===== src/rtl/neuron_tdm_scheduler.sv =====
// Time-multiplexes one combinational LIF neuron datapath across NEURONS virtual neurons.
// Define NSCHED_SPIKE_COUNT_EN to add per-neuron saturating spike counters (cnt_sel/cnt_out).
module neuron_tdm_scheduler #(
    parameter int N_STAGES = 5,
    parameter int NEURONS  = 8
) (
    input  logic                     clk,
    input  logic                     reset,
    input  logic                     cfg_valid,
    input  logic [7:0]               cfg_data,
    output logic                     cfg_ready,
    input  logic [2**N_STAGES-1:0]   x_in,
    input  logic                     start,
    output logic                     busy,
    output logic                     done,
    output logic [NEURONS-1:0]       spikes_out,
`ifdef NSCHED_SPIKE_COUNT_EN
    input  logic [$clog2(NEURONS)-1:0] cnt_sel,
    output logic [7:0]               cnt_out,
`endif
    output logic [2**N_STAGES-1:0]   nrn_w,
    output logic [2**N_STAGES-1:0]   nrn_x,
    output logic [N_STAGES+1:0]      nrn_previus_u,
    output logic                     nrn_was_spike,
    output logic [2:0]               nrn_shift,
    output logic [N_STAGES+1:0]      nrn_minus_teta,
    input  logic [N_STAGES+1:0]      nrn_u_out,
    input  logic                     nrn_is_spike
);

    localparam int INPUTS           = 2**N_STAGES;
    localparam int OUTPUT_PRECISION = N_STAGES + 2;
    localparam int BPN              = INPUTS / 8;
    localparam int NB               = NEURONS * BPN + 2;
    localparam int IDX_W            = $clog2(NEURONS);
    localparam int BC_W             = $clog2(NB);
    localparam logic [OUTPUT_PRECISION-1:0] MINUS_TETA_RST = OUTPUT_PRECISION'(-5);

    typedef enum logic [2:0] {
        S_IDLE,
        S_LOAD,
        S_LATCH,
        S_EVAL,
        S_DONE
    } state_t;

    state_t state, next_state;

    logic [INPUTS-1:0]           w_mem [NEURONS];
    logic [OUTPUT_PRECISION-1:0] u_mem [NEURONS];
    logic [NEURONS-1:0]          was_spike;
    logic [NEURONS-1:0]          spike_shadow;
    logic [INPUTS-1:0]           x_lat;
    logic [IDX_W-1:0]            idx;
    logic [IDX_W-1:0]            rd_idx;
    logic [BC_W-1:0]             byte_cnt;
    logic [IDX_W-1:0]            byte_nrn;
    logic [BC_W-1:0]             byte_lane;
    logic [2:0]                  shift;
    logic [OUTPUT_PRECISION-1:0] minus_teta;
    logic [OUTPUT_PRECISION-1:0] teta_ext;
    logic                        cfg_accept;
    logic                        last_byte;
    logic                        shift_byte;
    logic                        idx_last;

    always_ff @(posedge clk) begin
        if (reset) begin
            state <= S_IDLE;
        end else begin
            state <= next_state;
        end
    end

    // start wins over cfg_valid in IDLE; the byte offered alongside it is left unconsumed
    always_comb begin
        next_state = state;
        cfg_ready  = 1'b0;
        busy       = 1'b0;
        done       = 1'b0;
        case (state)
            S_IDLE: begin
                cfg_ready = !start;
                if (start) begin
                    next_state = S_LATCH;
                end else if (cfg_valid) begin
                    next_state = S_LOAD;
                end
            end
            S_LOAD: begin
                cfg_ready = 1'b1;
                if (cfg_valid && last_byte) begin
                    next_state = S_IDLE;
                end
            end
            S_LATCH: begin
                busy       = 1'b1;
                next_state = S_EVAL;
            end
            S_EVAL: begin
                busy = 1'b1;
                if (idx_last) begin
                    next_state = S_DONE;
                end
            end
            S_DONE: begin
                done       = 1'b1;
                next_state = S_IDLE;
            end
            default: next_state = S_IDLE;
        endcase
    end

    assign cfg_accept = cfg_valid && cfg_ready;
    assign last_byte  = (byte_cnt == BC_W'(NB - 1));
    assign shift_byte = (byte_cnt == BC_W'(NB - 2));
    assign idx_last   = (idx == IDX_W'(NEURONS - 1));

    always_comb begin
        byte_nrn  = IDX_W'(32'(byte_cnt) / BPN);
        byte_lane = BC_W'(32'(byte_cnt) % BPN);
    end

    // threshold byte is sign-extended when the datapath is wider than a byte
    always_comb begin
        teta_ext = '0;
        for (int i = 0; i < OUTPUT_PRECISION; i++) begin
            teta_ext[i] = (i < 8) ? cfg_data[i[2:0]] : cfg_data[7];
        end
    end

    always_ff @(posedge clk) begin
        if (reset) begin
            for (int n = 0; n < NEURONS; n++) begin
                w_mem[n] <= '0;
                u_mem[n] <= '0;
            end
            was_spike    <= '0;
            spike_shadow <= '0;
            spikes_out   <= '0;
            x_lat        <= '0;
            idx          <= '0;
            byte_cnt     <= '0;
            shift        <= '0;
            minus_teta   <= MINUS_TETA_RST;
        end else begin
            if (cfg_accept) begin
                if (last_byte) begin
                    minus_teta <= teta_ext;
                    byte_cnt   <= '0;
                end else begin
                    byte_cnt <= byte_cnt + 1'b1;
                    if (shift_byte) begin
                        shift <= cfg_data[2:0];
                    end else begin
                        for (int l = 0; l < BPN; l++) begin
                            if (byte_lane == BC_W'(l)) begin
                                w_mem[byte_nrn][l*8 +: 8] <= cfg_data;
                            end
                        end
                    end
                end
            end

            case (state)
                S_LATCH: begin
                    x_lat <= x_in;
                    idx   <= '0;
                end
                S_EVAL: begin
                    u_mem[idx]        <= nrn_u_out;
                    was_spike[idx]    <= nrn_is_spike;
                    spike_shadow[idx] <= nrn_is_spike;
                    idx               <= idx_last ? '0 : idx + 1'b1;
                end
                S_DONE: begin
                    spikes_out <= spike_shadow;
                end
                default: ;
            endcase
        end
    end

    assign rd_idx         = (state == S_EVAL) ? idx : '0;
    assign nrn_w          = w_mem[rd_idx];
    assign nrn_previus_u  = u_mem[rd_idx];
    assign nrn_was_spike  = was_spike[rd_idx];
    assign nrn_x          = x_lat;
    assign nrn_shift      = shift;
    assign nrn_minus_teta = minus_teta;

`ifdef NSCHED_SPIKE_COUNT_EN
    logic [7:0] spk_cnt [NEURONS];

    always_ff @(posedge clk) begin
        if (reset) begin
            for (int n = 0; n < NEURONS; n++) begin
                spk_cnt[n] <= '0;
            end
        end else if (state == S_EVAL && nrn_is_spike && spk_cnt[idx] != 8'hFF) begin
            spk_cnt[idx] <= spk_cnt[idx] + 8'd1;
        end
    end

    assign cnt_out = spk_cnt[cnt_sel];
`endif

endmodule


===== config.mk =====
export PLATFORM = ihp-sg13g2
export DESIGN_NAME = neuron_tdm_scheduler
export DESIGN_NICKNAME = d
export VERILOG_FILES = /design/src/rtl/neuron_tdm_scheduler.sv
export SDC_FILE = /design/constraint.sdc
export NUM_CORES = 1
export LEC_CHECK = 0
export BUFFER_PORTS_ARGS = -buffer_cell sg13g2_buf_1
export CAP_MARGIN = 0
export CORE_MARGIN = 22
export CORE_UTILIZATION = 50
export CTS_CLUSTER_DIAMETER = 60
export CTS_CLUSTER_SIZE = 8
export DETAILED_ROUTE_END_ITERATION = 8
export PLACE_DENSITY_LB_ADDON = 0.25
export SETUP_SLACK_MARGIN = 0.5
export SLEW_MARGIN = 40
export SYNTH_ARGS = -nofsm -noshare
export SYNTH_HDL_FRONTEND = slang
export SYNTH_SLANG_ARGS = --single-unit

===== constraint.sdc =====
create_clock -name clk -period 1.12 [get_ports clk]
set_input_delay 0.056 -clock clk [delete_from_list [all_inputs] [get_ports clk]]
set_output_delay 0.056 -clock clk [all_outputs]
set_load 0.05 [all_outputs]

==> metrics.csv, run 1 <==
metric,value,unit
status,"complete, but fails checks",
violations,setup timing,
period_needed,1.66,ns
report.final.slew_viol_count,0,
max_freq,602,MHz
synth_area,37600,um^2
gr-total-overflow,0,
cts_buffers,62,
rr_worst_depth,12,
diodes,0,
dpl_cell_area,45200,um^2
post_drt_wl_per_cell,27.9,um
die_area,101000,um^2
crit_fanout,7,
dr_wl_metal4,3530,um
grt_pass1_wl,128000,um
drt_wl_total,84300,um
taps,0,
setup_ws,-0.541,ns
portBuffers,144,
cp-end-kind,output port,
wl_metal3,35400,um
die_w,318,um
gp_routability_congestion,0.512,
synth.area.top_cells,"dfrbpq_1 50%, mux2_1 13%, nor2b_1 6.4%",
yosysMostFrequentCell,dfrbpq_1,
critPathArrivalTime,1.61,ns
cts_tree,built,
via_count,17600,
whs_path_depth,3,
holdPathEnd,w_mem[7][30]$_SDFFCE_PN0P_,
antenna_found_initial,0,
reg2reg_slack,-0.39,ns
vias_per_cell,5.83,
area_delta_synth_final,35.6,%
synth_seq_cells,382,
hold_violations,0,
syn-mean-instance-area,17.4,um^2
worstReg2RegEnd,nrn_minus_teta[1]$_SDFFE_PP1P_,
finalCritPeriodShare,1.48,
drv_fanout,0,
fin_skew,0.0140,ns
die_h,318,um
tightest_slew,0.429,ns
io-pin-count,145,
drcViolationCount,0,
seq_area_frac_synth,0.498,
drive_gt1_frac,0.217,
min_from,cfg_data[6],
grt_max_degree,9,
irDropWorstVdd,0.0133,V
critPathRequiredTime,1.06,ns
synth_cell_type_count,36,
relSlewSlack,0.829,
metal2_length,45400,um
clk_latency,0.35,ns
hold_slack,0.0302,ns
cp-start-kind,register,
hold_class,input pin to register,
stdcell_area,50900,um^2
cts.clk_slew.worst_paths,0.03,ns
fin_nets,3052,
cts-root-buf,buf_8,
dp_hpwl,61600,um
core_area,74500,um^2
synth.top_cell.area_share,0.498,
leakagePower,1.92,uW
rows,72,
h-tree-depth,3,
final_antenna_net_count,0,
netlist_top_cells_count,"382 x dfrbpq_1, 267 x nor2b_1, 266 x mux2_1",
power_density,653,nW/um^2
maxCapViolCount,0,
cts_buffer_depth,3,
grt_usage,0.105,
drtIter0Drc,936,
rsz0062_at_grt,true,
setup_viol_count_final,414,
grt_pass1_vias,17800,
yosys.area.top_type,dfrbpq_1,
dr.pass1.iters,5,
synth_cells,2161,
clock-sinks,382,
crit_type,register to output port,
start_util,0.505,
ys.flop_type,dfrbpq_1,
worstReg2RegStart,state[2]$_SDFFE_PP0P_,
yosys_warnings,1,
[report_power, final]
group / internal [uW] / total [uW] / switching [uW]
clock network: 8070 / 12300 / 4260
logic: 992 / 2260 / 1260
registers: 18600 / 18700 / 55.6
[stage by stage]
step                       util  setup TNS [ns]  std cells  total power, uW  setup WS (ns)
after floorplan               -           -1.83       2542            20000         -0.107
after global placement    0.607          -17.72       2842            20600         -0.161
after detailed placement  0.608          -61.84       2847            20600         -0.367
after CTS                 0.667          -71.97       2999            33100         -0.577
after global routing      0.684         -134.35       3021            34000         -0.682
final                     0.684         -104.01       3021            33300         -0.541
[cells by family after synthesis]
logic type / count (synthesis) / synth area share
flops: 382 / 0.498
simple gates: 952 / 0.227
compound gates: 288 / 0.0708
mux: 266 / 0.128
buf+inv: 269 / 0.0746
other cells: 1 / 0.000193
xor+xnor: 3 / 0.00116
[worst max-delay path, stage by stage (launching register included)]
cell,delay [ns]
dfrbpq_2,0.18
nand3b_1,0.14
buf_2,0.13
buf_8,0.09
nand2b_2,0.13
buf_8,0.12
buf_8,0.08
nand3_1,0.08
and4_2,0.21
buf_8,0.09
[how the worst max path moves through the flow]
stage | from | endpoint | depth (start not counted)
global route | state[2]$_SDFFE_PP0P_ | nrn_w[6] | 9
CTS | state[2]$_SDFFE_PP0P_ | nrn_w[22] | 9
floorplan | state[2]$_SDFFE_PP0P_ | nrn_w[30] | 9
detailed placement | state[2]$_SDFFE_PP0P_ | nrn_w[23] | 9
global placement | state[2]$_SDFFE_PP0P_ | nrn_w[28] | 8
finish | state[2]$_SDFFE_PP0P_ | nrn_w[4] | 9
[placed cells by master (no fill, tap or decap), drive strengths merged]
master / n
a21o: 10
a21oi: 112
a221oi: 1
a22oi: 2
and2: 5
and3: 2
and4: 41
buf: 672
dfrbpq: 382
dlygate4sd3: 45
inv: 31
mux2: 266
nand2: 168
nand2b: 63
nand3: 163
nand3b: 3
nand4: 4
nor2: 109
nor2b: 268
nor3: 95
nor4: 10
o21ai: 163
or2: 16
or3: 3
or4: 2
tiehi: 382
xnor2: 3
[layout make-up]
cell class | count | area, um^2
clock inverters | 18 | 127
tie cells | 382 | 2770
fillers | 3311 | 23500
multi-input cells | 1509 | 17000
clock buffers | 67 | 2820
flip-flops and latches | 382 | 18700
inverters | 13 | 123
repair buffers | 650 | 9360
[per-layer routing]
| layer | up-vias | part of all wire | GRT usage |
|---|---|---|---|
| Metal3 | 531 | 0.42 | 0.161 |
| Metal5 | - | 0.00021 | 0 |
| Metal1 | 8951 | - | - |
| Metal4 | 3 | 0.042 | 0.00427 |
| Metal2 | 8131 | 0.54 | 0.268 |
[sequential cells by signal, summed over array words and instances, names as in the netlist]
register and flops:
w_mem 256, u_mem 56, nrn_x 32, spikes_out 8
was_spike 8, nrn_minus_teta 7, byte_cnt 6, idx 3
nrn_shift 3, state 3
[timing repair]
item / in CTS / in global routing
hold buffers: 44 / 1
setup endpoints to repair: 475 / 475
gates resized for setup: 80 / 170
endpoints found under the hold margin: 85 / 4
setup buffers: 23 / 21
pin swaps: 44 / 83
(Power assumes the default switching activity.)
==> inputs of run 2 (changes only) <==
--- a/config.mk
+++ b/config.mk
@@ -7,7 +7,7 @@
 export LEC_CHECK = 0
 export BUFFER_PORTS_ARGS = -buffer_cell sg13g2_buf_1
 export CAP_MARGIN = 0
-export CORE_MARGIN = 22
+export CORE_MARGIN = 24
 export CORE_UTILIZATION = 50
 export CTS_CLUSTER_DIAMETER = 60
 export CTS_CLUSTER_SIZE = 8
==> constraint.sdc (replaced) <==
create_clock -name clk -period 1.57 [get_ports clk]
set_input_delay 0.0785 -clock clk [delete_from_list [all_inputs] [get_ports clk]]
set_output_delay 0.0785 -clock clk [all_outputs]
set_load 0.05 [all_outputs]
==> metrics.csv, run 2 (synthesis gave the netlist of run 1 again) <==
metric,value,unit
report.final.slew_viol_count,0,
drv_fanout,0,
setup_ws,-0.181,ns
dr.pass1.iters,5,
cp-start-kind,register,
finalCritPeriodShare,1.12,
maxCapViolCount,0,
irDropWorstVdd,0.0121,V
crit_chain,"nand3b_1, buf_2, buf_8, buf_16, buf_1, or4_1, nand4_1, nand3_1, buf_8",
start_util,0.511,
relSlewSlack,0.847,
via_count,17300,
pre_cts_ws,0.00750,ns
critPathArrivalTime,1.67,ns
grt_usage,0.100,
drcViolationCount,0,
crit_fanout,7,
critPathRequiredTime,1.49,ns
largest_reg_flops,256,
taps,0,
die_w,322,um
die_h,322,um
portBuffers,144,
dp_hpwl,59900,um
fin_skew,0.0105,ns
post_drt_wl_per_cell,28.3,um
status,"complete, but fails checks",
gr-total-overflow,0,
drt_wl_total,84000,um
setup_viol_count_final,41,
worst_path_largest_cell_delay,0.26,ns
antenna_found_initial,0,
post-route-util,0.672,
die_area,104000,um^2
vias_per_cell,5.84,
final_antenna_net_count,0,
crit_slowest_cell,nand3_1,
period_needed,1.75,ns
gp_routability_congestion,0.515,
tightest_slew,0.383,ns
crit_top_cell,buf_8,
area_delta_synth_final,31.6,%
h-tree-depth,3,
leakagePower,1.92,uW
cts_tree,built,
rows,71,
grt_pass1_wl,124000,um
io-pin-count,145,
layout_commonest_cell,tiehi,
core_area,73600,um^2
cp-end-kind,output port,
cts_buffer_depth,3,
hold_violations,0,
violations,setup timing,
max_freq,571,MHz
drtIter0Drc,939,
fin_nets,3001,
final_cell_mix,"382 x tiehi, 378 x dfrbpq_1, 310 x buf_1, 266 x mux2_1, 264 x nor2b_1",
grt_pass1_vias,17500,
crit_type,register to output port,
rsz0062_at_grt,true,
cts.clk_slew.worst_paths,0.03,ns
diodes,0,
regMostFlops,w_mem,
clk_latency,0.35,ns
grt_max_degree,9,
cts_buffers,62,
clock-sinks,382,
power_density,480,nW/um^2
cts-root-buf,buf_8,
hold_class,input pin to register,
drive_gt1_frac,0.160,
run 2: changes by cell type in the layout (fill, tap and decap cells not counted), sizes merged:
cell,delta
dlygate4sd3,-2
buf,-46
inv,-1
run 2: routing by layer:
layer   wire (um)  part of all wire  GRT usage
Metal5         24           0.00029          0
Metal4       3080             0.037    0.00262
Metal3      35700              0.42      0.158
Metal2      45200              0.54      0.249
run 2: final timing paths:
check / start / endpoint / slack, ns / depth (start not counted)
max: state[0]$_SDFFE_PP0P_ / nrn_w[30] / -0.18 / 9
min: cfg_data[0] / w_mem[1][24]$_SDFFCE_PN0P_ / 0.09 / 2
max reg2reg: state[1]$_SDFFE_PP0P_ / byte_cnt[0]$_SDFFE_PP0P_ / -0.01 / 15
min reg2reg: spikes_out[4]$_SDFFE_PP0P_ / spikes_out[4]$_SDFFE_PP0P_ / 0.30 / 2
run 2: critical path, delay by kind of cell (launching register included):
kind          cells  cell delay, ns
buf+inv           5            0.53
simple gates      4            0.60
flops             1            0.19
run 2: report_power, final:
part	switching, uW	total (uW)	internal [uW]
clock network	3050	8970	5920
logic	853	1430	578
registers	34.6	13300	13300
run 2: repair_timing:
| action | 4_1_cts | 5_1_grt |
|---|---|---|
| setup buffers | 40 | 50 |
| pin swaps | 82 | 58 |
| hold buffers | 43 | 0 |
| resized for setup | 245 | 160 |
| endpoints found under the hold margin | 64 | 0 |
| endpoints found under the setup margin | 412 | 422 |
run 2: area by class of cell:
| class | instances | area, um^2 |
|---|---|---|
| inverters | 13 | 79.8 |
| flip-flops and latches | 382 | 18700 |
| clock inverters | 17 | 102 |
| fillers | 3318 | 24100 |
| repair buffers | 599 | 8260 |
| tie cells | 382 | 2770 |
| clock buffers | 70 | 2910 |
| multi-input cells | 1509 | 16600 |
run 2: stage by stage:
stage	std cells	hold WS (ns)	TNS (ns)	instance area [um^2]	power (uW)
floorplan	2542	0.184	0	40700	14200
global placement	2752	0.244	0	42200	14500
detailed placement	2752	0.250	0	42200	14500
CTS	2922	0.0372	-4.41	47700	23600
global route	2972	0.0699	-8.97	49400	24200
finish	2972	0.0882	-3.86	49400	23700
